<file path="src/rtl/fifo_pkg.sv">
// Shared definitions for the basic FIFO and its push-side packer.
package fifo_pkg;

  typedef enum logic {FILL, HOLD} packer_state_t;

  localparam int FIFO_WIDTH = 10;
  localparam int FIFO_DEPTH = 32;

  // Widest word pack_lane can handle; callers cast to their own width.
  localparam int PACK_MAX = 64;

  // Return word with beat written into lane (lane_w bits per lane).
  function automatic logic [PACK_MAX-1:0] pack_lane(
    input logic [PACK_MAX-1:0] word,
    input int                  lane,
    input logic [PACK_MAX-1:0] beat,
    input int                  lane_w
  );
    logic [PACK_MAX-1:0] mask;
    mask = ((PACK_MAX'(1) << lane_w) - PACK_MAX'(1)) << (lane * lane_w);
    return (word & ~mask) | ((beat << (lane * lane_w)) & mask);
  endfunction

endpackage

</file>
<file path="src/rtl/fifo_push_packer.sv">
// Packs RATIO narrow beats into one FIFO word and pushes it when the FIFO
// has room. in_last closes a word early; unused upper lanes are padded.
// Optional: FIFO_PUSH_PACKER_REPLICATE_PAD_EN pads with copies of the final
// beat instead of zeros.
module fifo_push_packer
  import fifo_pkg::*;
#(
  parameter int IN_WIDTH = FIFO_WIDTH / 2,
  parameter int RATIO    = 2
) (
  input  logic                      clk,
  input  logic                      rst,
  input  logic                      in_valid,
  output logic                      in_ready,
  input  logic [IN_WIDTH-1:0]       in_data,
  input  logic                      in_last,
  input  logic                      fifo_ready,
  input  logic                      fifo_full,
  output logic                      pu_en,
  output logic [IN_WIDTH*RATIO-1:0] pu_data,
  output logic [15:0]               words_pushed
);

  localparam int WIDTH    = IN_WIDTH * RATIO;
  localparam int LG_RATIO = $clog2(RATIO);
  localparam logic [LG_RATIO-1:0] LAST_LANE = LG_RATIO'(RATIO - 1);

  packer_state_t       state, state_nxt;
  logic [LG_RATIO-1:0] lane;
  logic [WIDTH-1:0]    word;

  logic                acc;
  logic                close;
  logic [LG_RATIO-1:0] wr_lane;
  logic [WIDTH-1:0]    base_word;
  logic [WIDTH-1:0]    written;
  logic [WIDTH-1:0]    padded;
  logic [IN_WIDTH-1:0] pad_beat;

  // Handshake and push strobe; a word pushing this cycle frees room for a beat.
  always_comb begin
    in_ready = fifo_ready && ((state == FILL) || !fifo_full);
    pu_en    = (state == HOLD) && fifo_ready && !fifo_full;
    acc      = in_valid && in_ready;
    pu_data  = word;
  end

`ifdef FIFO_PUSH_PACKER_REPLICATE_PAD_EN
  assign pad_beat = in_data;
`else
  assign pad_beat = '0;
`endif

  // Word being built by an accepted beat. In HOLD an accept always coincides
  // with a push, so the new word starts fresh at lane 0.
  always_comb begin
    base_word = (state == HOLD) ? '0 : word;
    wr_lane   = (state == HOLD) ? '0 : lane;
    close     = in_last || (wr_lane == LAST_LANE);
    written   = WIDTH'(pack_lane(PACK_MAX'(base_word), int'(wr_lane),
                                 PACK_MAX'(in_data), IN_WIDTH));
    padded    = written;
    for (int j = 1; j < RATIO; j++) begin
      if (j > int'(wr_lane))
        padded = WIDTH'(pack_lane(PACK_MAX'(padded), j,
                                  PACK_MAX'(pad_beat), IN_WIDTH));
    end
  end

  // State register.
  always_ff @(posedge clk) begin
    if (rst) state <= FILL;
    else     state <= state_nxt;
  end

  // Next state: close on the last lane or in_last; leave HOLD once pushed.
  always_comb begin
    state_nxt = state;
    case (state)
      FILL: if (acc && close) state_nxt = HOLD;
      HOLD: begin
        if (pu_en) state_nxt = (acc && close) ? HOLD : FILL;
      end
      default: state_nxt = FILL;
    endcase
  end

  // Lane write, padding and lane pointer; a push without a new beat clears the word.
  always_ff @(posedge clk) begin
    if (rst) begin
      word <= '0;
      lane <= '0;
    end else if (acc) begin
      word <= close ? padded : written;
      lane <= close ? '0 : wr_lane + LG_RATIO'(1);
    end else if (pu_en) begin
      word <= '0;
      lane <= '0;
    end
  end

  // Pushed-word counter, wraps naturally.
  always_ff @(posedge clk) begin
    if (rst)        words_pushed <= '0;
    else if (pu_en) words_pushed <= words_pushed + 16'd1;
  end

endmodule
</file>
<file path="config.mk">
export PLATFORM = asap7
export DESIGN_NAME = fifo_push_packer
export DESIGN_NICKNAME = d
export VERILOG_FILES = /design/src/rtl/fifo_pkg.sv /design/src/rtl/fifo_push_packer.sv
export SDC_FILE = /design/constraint.sdc
export NUM_CORES = 1
export LEC_CHECK = 0
export BUFFER_PORTS_ARGS = -buffer_cell BUFx4_ASAP7_75t_R
export CORE_MARGIN = 1.5
export CORE_UTILIZATION = 58
export CORNER = TC
export DETAILED_ROUTE_END_ITERATION = 10
export PLACE_DENSITY_LB_ADDON = 0.12
export SETUP_SLACK_MARGIN = 40.0
export SYNTH_ARGS = -nofsm -noshare
export SYNTH_HDL_FRONTEND = slang
export SYNTH_SLANG_ARGS = --single-unit
</file>
<file path="constraint.sdc">
# times in ps, capacitances in fF
create_clock -name clk -period 548 [get_ports clk]
set_input_delay 82.2 -clock clk [delete_from_list [all_inputs] [get_ports clk]]
set_output_delay 82.2 -clock clk [all_outputs]
set_load 2 [all_outputs]
</file>
* Word-level counts from Yosys, hierarchy flattened
Cells that the tools add are included.
** Storage, ports and cells
- Output and inout bits :: 28
- Flip-flop bits (word level) :: 28
** Cells by class
- Add/sub/neg operators :: 2
- Muxes and demuxes :: 12
- Bitwise operators :: 5
- Multipliers :: 1
- Reduce and logical (&&, ||, !) cells :: 9
- Shift-type cells :: 2
- $lt $le $gt $ge :: 1
** Operators by type and width (number)
- $mux W10 :: 5
- $and A10 B10 Y10 :: 2
- $add A16 B1 Y16 const B :: 1
- $not A10 Y10 :: 1
- $or A10 B10 Y10 :: 1
- $shl A5 B4 Y10 :: 1
- $shl A5 B4 Y10 const A :: 1
- $mux W1 :: 6
- $logic_and A1 B1 Y1 :: 5
- $mul A1 B3 Y4 const B :: 1
- $logic_or A1 B1 Y1 :: 2
- $pmux W1 S2 :: 1
- $reduce_bool A2 Y1 :: 1
- $add A1 B1 Y1 const B :: 1
- $gt A1 B1 Y1 const A :: 1
- $logic_not A1 Y1 :: 1
- $not A1 Y1 :: 1

* Longest topological paths before layout
Gate-level depths: netlist of run 1.
- Depth after elaboration :: 9
- Gate-level depth with buffers :: 6

* Worst setup path after synthesis of run 1
OpenSTA, ideal clock, no wires.
- Kind :: input to register
- Start :: in fifo_ready
- End :: reg words_pushed[10]
- Setup slack :: 300.7 ps
- Buffers on the path :: 2
- Stages on the path :: 6
- Data arrival time :: 241.6 ps
- Cells stage by stage :: BUFx3 INVx1 OR4x1 BUFx6f OR3x1 AO21x2
** Between the ends
- Word-level cells in the longest chain between the ends :: 2
** Ends and longest elaborated chain
- start: declaration :: RTL line fifo_push_packer.sv:17 : input logic fifo_ready,
- $logic_and A1 B1 Y1 (2 in a row) :: RTL line fifo_push_packer.sv:43 : pu_en = (state == HOLD) && fifo_ready && !fifo_full;
- end signal: assignment :: RTL line fifo_push_packer.sv:105 : else if (pu_en) words_pushed <= words_pushed + 16'd1;
- end: declaration :: RTL line fifo_push_packer.sv:21 : output logic [15:0] words_pushed
Every way passes these cells.
A chain may end at the register's enable or synchronous reset.

* Final worst setup path of run 1
- Start :: reg state
- End :: out in_ready
** Between the ends
- Word-level cells in the longest chain between the ends :: 3
** Ends and longest elaborated chain
- start: declaration :: RTL line fifo_push_packer.sv:28 : packer_state_t state, state_nxt;
- start signal: assignment :: RTL line fifo_push_packer.sv:73 : else state <= state_nxt;
- $not A1 Y1
- $logic_or A1 B1 Y1 :: RTL line fifo_push_packer.sv:42 : in_ready = fifo_ready && ((state == FILL) || !fifo_full);
- $logic_and A1 B1 Y1 :: RTL line fifo_push_packer.sv:42
- end: declaration :: RTL line fifo_push_packer.sv:14 : output logic in_ready,
Every way passes these cells.

==> flow_summary.toml, run 1 <==
[outcome]
status = "completed"

[detailed_routing]
dr_total_vias = 1668
wl_m2_um = 171
ant_nets = 0
dr_wl_m3_um = 217
wl_m4_um = 31
drc = 0
viasPerCell = 6.65
top_layer_used = "M5"
wire_per_inst_um = 1.73
drtIter0Drc = 22
wirelength_um = 435
firstDrtPassIters = 2

[setup_path]
critPathRequiredTime_ps = 466
critPathMaxStageDelay_ps = 93
cp-start-kind = "flop"
slowest_stage = "DFFHQNx1"
path_cells = "OAI21x1 > INVx1 > BUFx4"
rrSetupSlack_ps = 268
worstSetupStartpoint = "state$_SDFF_PP0_"
r2r_start = "state$_SDFF_PP0_"
critical_path_buf_inv_count = 2
critPathTopFamily = "flip-flops"
crit_fanout = 10
cp-end-kind = "primary output"
cp.arrival_ps = 246
critPathKind = "reg -> out"

[timing]
finalCriticalPeriod_ps = 328
worst_pin_slew_ps = 172
max_clock_freq_mhz = 3050
rsz0062_at_grt = "false"
fin_tns_setup_ps = 0
setup_ws_ps = 220
setup_violations = 0
drv_slew = 0
max-slew-margin-rel_pct = 46.3
clock-skew-final_ps = 4.99
hold_violations = 0
fin_crit_sh_pct = 59.8

[cts]
cts_buffers = 3
cts_tree = "done"
postCtsHoldBufs = 0
clock_path_buffers = 2
clk_pin_slew_ps = 45
cts.sinks = 28
cts_resized = 0
cts_root_buf = "BUFx2"
clkLatencyLatePin_ps = 51
postCtsSetupBuffers = 0
cts.htree.levels = 1

[logic_synthesis]
synthTopCellsByArea = "DFFHQNx1 37%, OA31x2 10%, INVx1 7.2%"
ys_seq_elements = 28
ys_warn_count = 1
syn_nets = 184
synth_cell_types = 28
seq_area_frac_synth_pct = 37.2
synthCells = 173
synth_largest_area_cell = "DFFHQNx1"
avgSynthCellArea_sq_um = 0.127
synth.top_cell.area_share_pct = 37.2
netlist_area_sq_um = 21.9

[finish]
final_common_cell = "BUFx4"
mostFrequentLayoutCells = "38 x BUFx4, 36 x INVx1, 28 x DFFHQNx1"
num_antenna_cells = 0
nets = 220
filler_cell_count = 186
area.growth.synth_to_final_pct = 21.4
drive_gt1_share_pct = 42.0

[flow_run]
max-cap-violations = 0

[place]
portBuffers = 38
pre_cts_slack_ps = 263
gp_congestion = 0.492
dp_hpwl_um = 349

[die]
num_io_pins = 39
start_util_pct = 60.5
dieArea_sq_um = 83.7
num_rows = 22
die_h_um = 9.15
core_sq_um = 36.2
die_w_um = 9.15

[pwr]
ir_drop_uv = 1550
p_leak_nw = 26.8
powerDensity_mw_per_mm2 = 3640

[global_routing]
grt_overflow = 0
grtUsageTotal_pct = 6.17
grt_pass1_vias = 1601
grt_first_pass_wirelength_um = 707
grt_max_degree = 27

[worst_hold_path]
min_from = "rst"
min_path_type = "in -> reg"
-- sequential cells by signal, indices dropped and copies added, names as in the netlist --
| register | count |
|---|---|
| pu_data | 10 |
| lane | 1 |
| words_pushed | 16 |
| state | 1 |
-- report_power, final --
part           internal, W  switching [W]   total, W
registers        0.0000611    0.000000687  0.0000618
logic           0.00000585     0.00000632  0.0000122
clock network   0.00000578      0.0000171  0.0000229
total            0.0000727      0.0000241  0.0000969
-- area by class of cell --
cell class	instances	area, sq um	area share (%)
repair buffers	38	3.88	14.6
clock buffers	3	0.219	0.821
multi-input cells	102	11.5	43.2
flip-flops and latches	28	8.16	30.7
inverters	36	1.57	5.91
well taps	44	1.28	4.82
-- per-stage QoR --
step	cells	utilization, %	power, W	hold slack [ps]	instance area [sq um]
6_report	251	73.5	0.0000969	41.0	26.6
5_1_grt	251	73.5	0.0000991	38.8	26.6
4_1_cts	251	73.5	0.0000969	41.5	26.6
3_5_place_dp	248	72.9	0.0000768	59.1	26.4
3_3_place_gp	248	72.9	0.0000766	58.7	26.4
2_1_floorplan	173	-	0.0000728	56.8	21.9
-- kinds of logic (layout without fill, tap and decap cells) --
| group | count (synthesis) | after routing | share of synthesized area, % |
|---|---|---|---|
| AO/OA/AOI/OAI | 42 | 42 | 25.8 |
| flip-flops | 28 | 28 | 37.2 |
| AND/OR/NAND/NOR | 59 | 59 | 25.9 |
| XOR/XNOR | 1 | 1 | 0.731 |
| buffers and inverters | 43 | 77 | 10.3 |
-- layer usage --
metal  global-route usage (%)  vias up
M7                          0        -
M6                          0        0
M5                       1.87        0
M4                       2.24       29
M3                       12.7       93
M2                       13.0      880
M1                          -      666
-- worst paths after layout --
kind                            depth (start not counted)                       endpoint
worst min-delay path                                    2               state$_SDFF_PP0_
worst max-delay path                                    3                       in_ready
worst min register to register                          1   words_pushed[6]$_SDFFE_PP0P_
worst max register to register                          4  words_pushed[10]$_SDFFE_PP0P_
-- cells in the mapped netlist --
| master | count |
|---|---|
| INVx1 | 36 |
| DFFHQNx1 | 28 |
| OA21x2 | 14 |
| AND2x2 | 13 |
| AND3x1 | 10 |
| OA31x2 | 10 |
| OR3x1 | 6 |
| AND4x1 | 5 |
| AO21x1 | 5 |
| AO32x1 | 5 |
| NAND2x1 | 5 |
| AND5x1 | 4 |
| OR5x1 | 4 |
| BUFx2 | 3 |
| NOR2x1 | 3 |
| OAI21x1 | 3 |
| OR2x2 | 3 |
| OR4x1 | 3 |
| AOI21x1 | 2 |
| BUFx3 | 2 |
| BUFx6f | 2 |
| AND3x2 | 1 |
| AO21x2 | 1 |
| AO31x2 | 1 |
| NOR3x1 | 1 |
| OA211x2 | 1 |
| OR2x6 | 1 |
| XNOR2x2 | 1 |
Note: power is estimated with default switching activity, not from simulation.
==> inputs of run 2 (changes only) <==
- CORE_UTILIZATION: 58 -> 54
- clock period: 548 -> 325 ps (I/O delays scaled with it)
==> run 2 against run 1 <==
First-iteration DRC count down 18%; sequential power up 68%; wire length up 1.4%; count of clock-buffer cells in the layout up 1; global-route usage down 0.062 points; die area up 5.0%; setup slack worse by 170 ps; non-clock buffer count up 3; critical path depth unchanged; clock power up 100%; via count up 1.0%; combinational power up 77%; critical path type unchanged; highest routed layer unchanged.
==> flow_summary.toml, run 2 (synthesized netlist as in run 1, its figures left out) <==
[detailed_routing]
dr_total_vias = 1685
wire_per_inst_um = 1.72
ant_nets = 0
dr_wl_m3_um = 228
drtIter0Drc = 18
firstDrtPassIters = 3
top_layer_used = "M5"
wl_m4_um = 31
drc = 0
wirelength_um = 441
wl_m2_um = 167
viasPerCell = 6.56

[finish]
num_antenna_cells = 0
multiInputGateArea_sq_um = 11.5
filler_cell_count = 208
drive_gt1_share_pct = 43.6
largest-register = "words_pushed"
seqCellArea_sq_um = 8.18
area.growth.synth_to_final_pct = 23.4
fin_util_pct = 69.0
fin_cells = 257
final_common_cell = "BUFx4"
nets = 223
mostFrequentLayoutCells = "38 x BUFx4, 36 x INVx1, 27 x DFFHQNx1"
largest_register_ffs = 16

[timing]
fin_tns_setup_ps = 0
drv_slew = 0
setup_violations = 0
max-slew-margin-rel_pct = 73.3
rsz0062_at_grt = "false"
clock-skew-final_ps = 4.96
max_clock_freq_mhz = 3650
setup_ws_ps = 51.1
hold_violations = 0
fin_crit_sh_pct = 84.3
finalCriticalPeriod_ps = 274
worst_pin_slew_ps = 85.5

[cts]
clk_pin_slew_ps = 47
cts_tree = "done"
postCtsHoldBufs = 0
cts.htree.levels = 1
cts_buffers = 3
cts_root_buf = "BUFx2"
clkLatencyLatePin_ps = 52
cts.sinks = 28
clock_path_buffers = 2

[global_routing]
grtUsageTotal_pct = 6.10
grt_pass1_vias = 1578
grt_first_pass_wirelength_um = 702
grt_max_degree = 17
grt_overflow = 0

[die]
start_util_pct = 55.9
num_io_pins = 39
die_w_um = 9.37
dieArea_sq_um = 87.9
core_sq_um = 39.2
num_rows = 23
die_h_um = 9.37

[place]
gp_congestion = 0.489
portBuffers = 38
pre_cts_slack_ps = 54.0
dp_cells = 251
dp_hpwl_um = 350

[flow_run]
max-cap-violations = 0

[setup_path]
cp-start-kind = "flop"
cp-end-kind = "primary output"
critPathRequiredTime_ps = 276
crit_fanout = 7
critPathKind = "reg -> out"
cp.arrival_ps = 225
r2r_cells = 4

[pwr]
powerDensity_mw_per_mm2 = 6330
p_leak_nw = 27.4
ir_drop_uv = 2410

[worst_hold_path]
min_path_type = "in -> reg"
holdPathStages = 2

[outcome]
status = "completed"
## run 2: where the power goes
group          leakage (nW)  switching [W]  internal, W   total, W
Combinational          20.8      0.0000111    0.0000104  0.0000216
Clock                 0.341      0.0000305    0.0000152  0.0000457
Sequential             6.20    0.000000943     0.000103   0.000104
## run 2: repair_timing
action | in CTS | in global routing
endpoints found under the hold margin | 0 | 0
resized for setup | 1 | 0
setup endpoints to repair | 2 | 1
setup buffers | 0 | 2
pin swaps | 0 | 1
## run 2: final timing paths
path	from	end	slack, ps
setup / recovery	state$_SDFF_PP0_	in_ready	51
hold reg to reg	words_pushed[6]$_SDFFE_PP0P_	words_pushed[6]$_SDFFE_PP0P_	57
setup reg to reg	state$_SDFF_PP0_	words_pushed[14]$_SDFFE_PP0P_	63
hold / removal	rst	state$_SDFF_PP0_	5
## run 2: final cells by class
type / count / share of cell area [%]
Inverter: 36 / 5.82
Tap cell: 46 / 4.95
Sequential cell: 28 / 30.2
Multi-Input combinational cell: 102 / 42.5
Timing Repair Buffer: 41 / 15.2
Clock buffer: 4 / 1.24
## run 2: worst max-delay path, stage by stage (launching register included)
cell and delay [ps]:
DFFHQNx2 84, OAI21x1 43, INVx1 16, BUFx4 30
## run 2: per-stage QoR
stage / cell area (sq um) / power, W / hold slack [ps]
4_1_cts: 26.9 / 0.000172 / 5.63
5_1_grt: 27.1 / 0.000175 / 3.90
3_5_place_dp: 26.6 / 0.000130 / 60.1
2_1_floorplan: 21.9 / 0.000123 / 43.5
6_report: 27.1 / 0.000171 / 5.40
3_3_place_gp: 26.6 / 0.000130 / 59.2
## run 2: routing by layer
layer  track usage [%]  up-vias
M2                12.7      891
M6                   0        0
M1                   -      673
M5                1.64        0
M4                2.00       27
M3                13.0       94
M7                   0        -
==> inputs of run 3 (changes only) <==
- ABC_AREA: not set -> 1
- CORE_UTILIZATION: 54 -> 56
- clock period: 325 -> 266 ps (I/O delays scaled with it)
==> run 3 against run 2 <==
Hold slack better by 20 ps; sequential cell count is the same; clock power is 25% higher; first-iteration DRC count is 78% lower; non-clock buffer count increased by 28; setup slack worse by 27 ps; highest routed layer unchanged.
==> flow_summary.toml, run 3 <==
[detailed_routing]
drtIter0Drc = 4
firstDrtPassIters = 2
wire_per_inst_um = 1.52
dr_total_vias = 1928
ant_nets = 0
drc = 0
wirelength_um = 500
top_layer_used = "M5"
viasPerCell = 5.84
wl_m2_um = 200
wl_m4_um = 40
dr_wl_m3_um = 245

[pwr]
switchingPower_w = 0.0000622
powerDensity_mw_per_mm2 = 6680
p_leak_nw = 34.0
ir_drop_uv = 2460
p_total_w = 0.000225
switching_share_pct = 27.6
intPower_w = 0.000163
comb_power_share_pct = 17.9
p_seq_share_pct = 56.8
clockPowerShare_pct = 25.3

[logic_synthesis]
yosys_most_used_dff = "DFFHQNx1"
synthTopCellsByArea = "DFFHQNx1 32%, NAND2x1 13%, NOR2x1 8.2%"
avgSynthCellArea_sq_um = 0.118
synth_largest_area_cell = "DFFHQNx1"
postSynth.asyncResetShare_pct = 0
ys_warn_count = 1
syn_nets = 227
synthCells = 216
synthTopCellsByCount = "37 x NAND2x1, 36 x INVx1, 28 x DFFHQNx1"
netlist_area_sq_um = 25.5
synth_most_common_cell = "NAND2x1"
synth.top_cell.area_share_pct = 32.0
seq_area_frac_synth_pct = 32.0
synth_cell_types = 24
ys_seq_elements = 28

[timing]
fin_tns_setup_ps = 0
hold_violations = 0
fin_crit_sh_pct = 91.1
max_clock_freq_mhz = 4130
worst_pin_slew_ps = 60.3
drv_slew = 0
rsz0062_at_grt = "true"
clock-skew-final_ps = 5.86
finalCriticalPeriod_ps = 242
setup_violations = 0
max-slew-margin-rel_pct = 81.2

[global_routing]
grt_overflow = 0
grtUsageTotal_pct = 6.28
grt_max_degree = 16
grt_pass1_vias = 1761
grt_first_pass_wirelength_um = 804

[setup_path]
timing.rr.end = "words_pushed[6]$_SDFFE_PP0P_"
cp-end-kind = "primary output"
worstSetupStartpoint = "state$_SDFF_PP0_"
crit_fanout = 3
cp-start-kind = "flop"
r2r_start = "state$_SDFF_PP0_"
critPathKind = "reg -> out"
critPathRequiredTime_ps = 226
cp.arrival_ps = 202
rrSetupSlack_ps = 36
r2r_cells = 7

[die]
num_rows = 24
die_w_um = 9.75
die_h_um = 9.75
core_sq_um = 43.4
start_util_pct = 58.8
dieArea_sq_um = 95.1
num_io_pins = 39

[place]
portBuffers = 38
dp_hpwl_um = 372
gp_congestion = 0.515

[worst_hold_path]
whs_endpoint = "words_pushed[10]$_SDFFE_PP0P_"
min_from = "rst"
holdPathStages = 4
min_path_type = "in -> reg"

[outcome]
status = "completed"

[finish]
filler_cell_count = 230
final_common_cell = "BUFx4"
fin_util_pct = 77.6
nets = 294
largest_register_ffs = 16
area.growth.synth_to_final_pct = 31.8
mostFrequentLayoutCells = "36 x BUFx4, 35 x NAND2x1, 34 x INVx1"
num_antenna_cells = 0
drive_gt1_share_pct = 35.5
largest-register = "words_pushed"

[flow_run]
max-cap-violations = 0

[cts]
cts.htree.levels = 1
cts.sinks = 28
cts_tree = "done"
cts_buffers = 3
cts_root_buf = "BUFx2"
clkLatencyLatePin_ps = 54
clk_pin_slew_ps = 49
clock_path_buffers = 2
[run 3: cell types whose count changed in the layout (fill, tap and decap cells not counted), sizes merged, moves of 5 or more]
cell   before  now
BUF        45   73
AO32        5    0
OA31       10    0
NOR2        3   25
NAND3       0    6
OAI21       3   14
NAND2       5   39
OR3         6    1
AOI21       2   14
OA21       14    3
[run 3: per-layer routing]
layer	GRT usage (%)	vias to the layer above
M1	-	811
M2	13.8	1004
M3	12.5	93
M4	2.31	20
M5	1.69	0
M6	0	0
M7	0	-
[run 3: timing repair]
item	in CTS	in global routing
gates resized for setup	3	9
hold buffers	0	0
setup buffers	12	14
endpoints found under the setup margin	13	26
gates cloned	0	1
pin swaps	6	3
[run 3: worst max path at each step]
| stage | slack, ps | cells after the start | to |
|---|---|---|---|
| floorplan | 40 | 6 | words_pushed[8]$_SDFFE_PP0P_ |
| global placement | 33 | 6 | words_pushed[8]$_SDFFE_PP0P_ |
| detailed placement | 30 | 6 | words_pushed[8]$_SDFFE_PP0P_ |
| CTS | 28 | 3 | in_ready |
| global route | 17 | 3 | in_ready |
| finish | 24 | 3 | in_ready |
[run 3: layout make-up]
type / count / area [sq um] / share of cell area [%]
multi-input combinational: 142 / 15.1 / 44.8
clock buffer: 4 / 0.335 / 0.997
sequential: 28 / 8.19 / 24.4
tap: 48 / 1.40 / 4.16
timing repair buffer: 69 / 6.85 / 20.4
inverter: 39 / 1.78 / 5.29
[run 3: power groups by stage]
stage	sequential, W	clock (W)	combinational, W
2_1_floorplan	0.000134	0	0.0000263
3_3_place_gp	0.000134	0	0.0000355
3_5_place_dp	0.000134	0	0.0000357
4_1_cts	0.000128	0.0000568	0.0000387
5_1_grt	0.000128	0.0000603	0.0000421
6_report	0.000128	0.0000570	0.0000403
[run 3: through the flow]
stage	worst slack [ps]	cells	cell area (sq um)	hold slack, ps
floorplan	40.4	216	25.5	60.5
global placement	32.6	299	30.5	65.3
detailed placement	30.1	299	30.5	65.9
CTS	27.5	315	32.0	25.5
global route	16.8	330	33.7	26.6
finish	23.7	330	33.7	25.2
[run 3: worst max-delay path, stage by stage, from the launching register on]
cell	delay, ps
DFFHQNx1	69
BUFx3	28
OA21x2	32
BUFx6f	21
[run 3: cells by family after synthesis]
kind of cell	Yosys count	synth area share, %
buffers and inverters	47	10.2
DFF	28	32.0
and+or+nand+nor	98	38.1
AOI/OAI and AO/OA	43	19.7
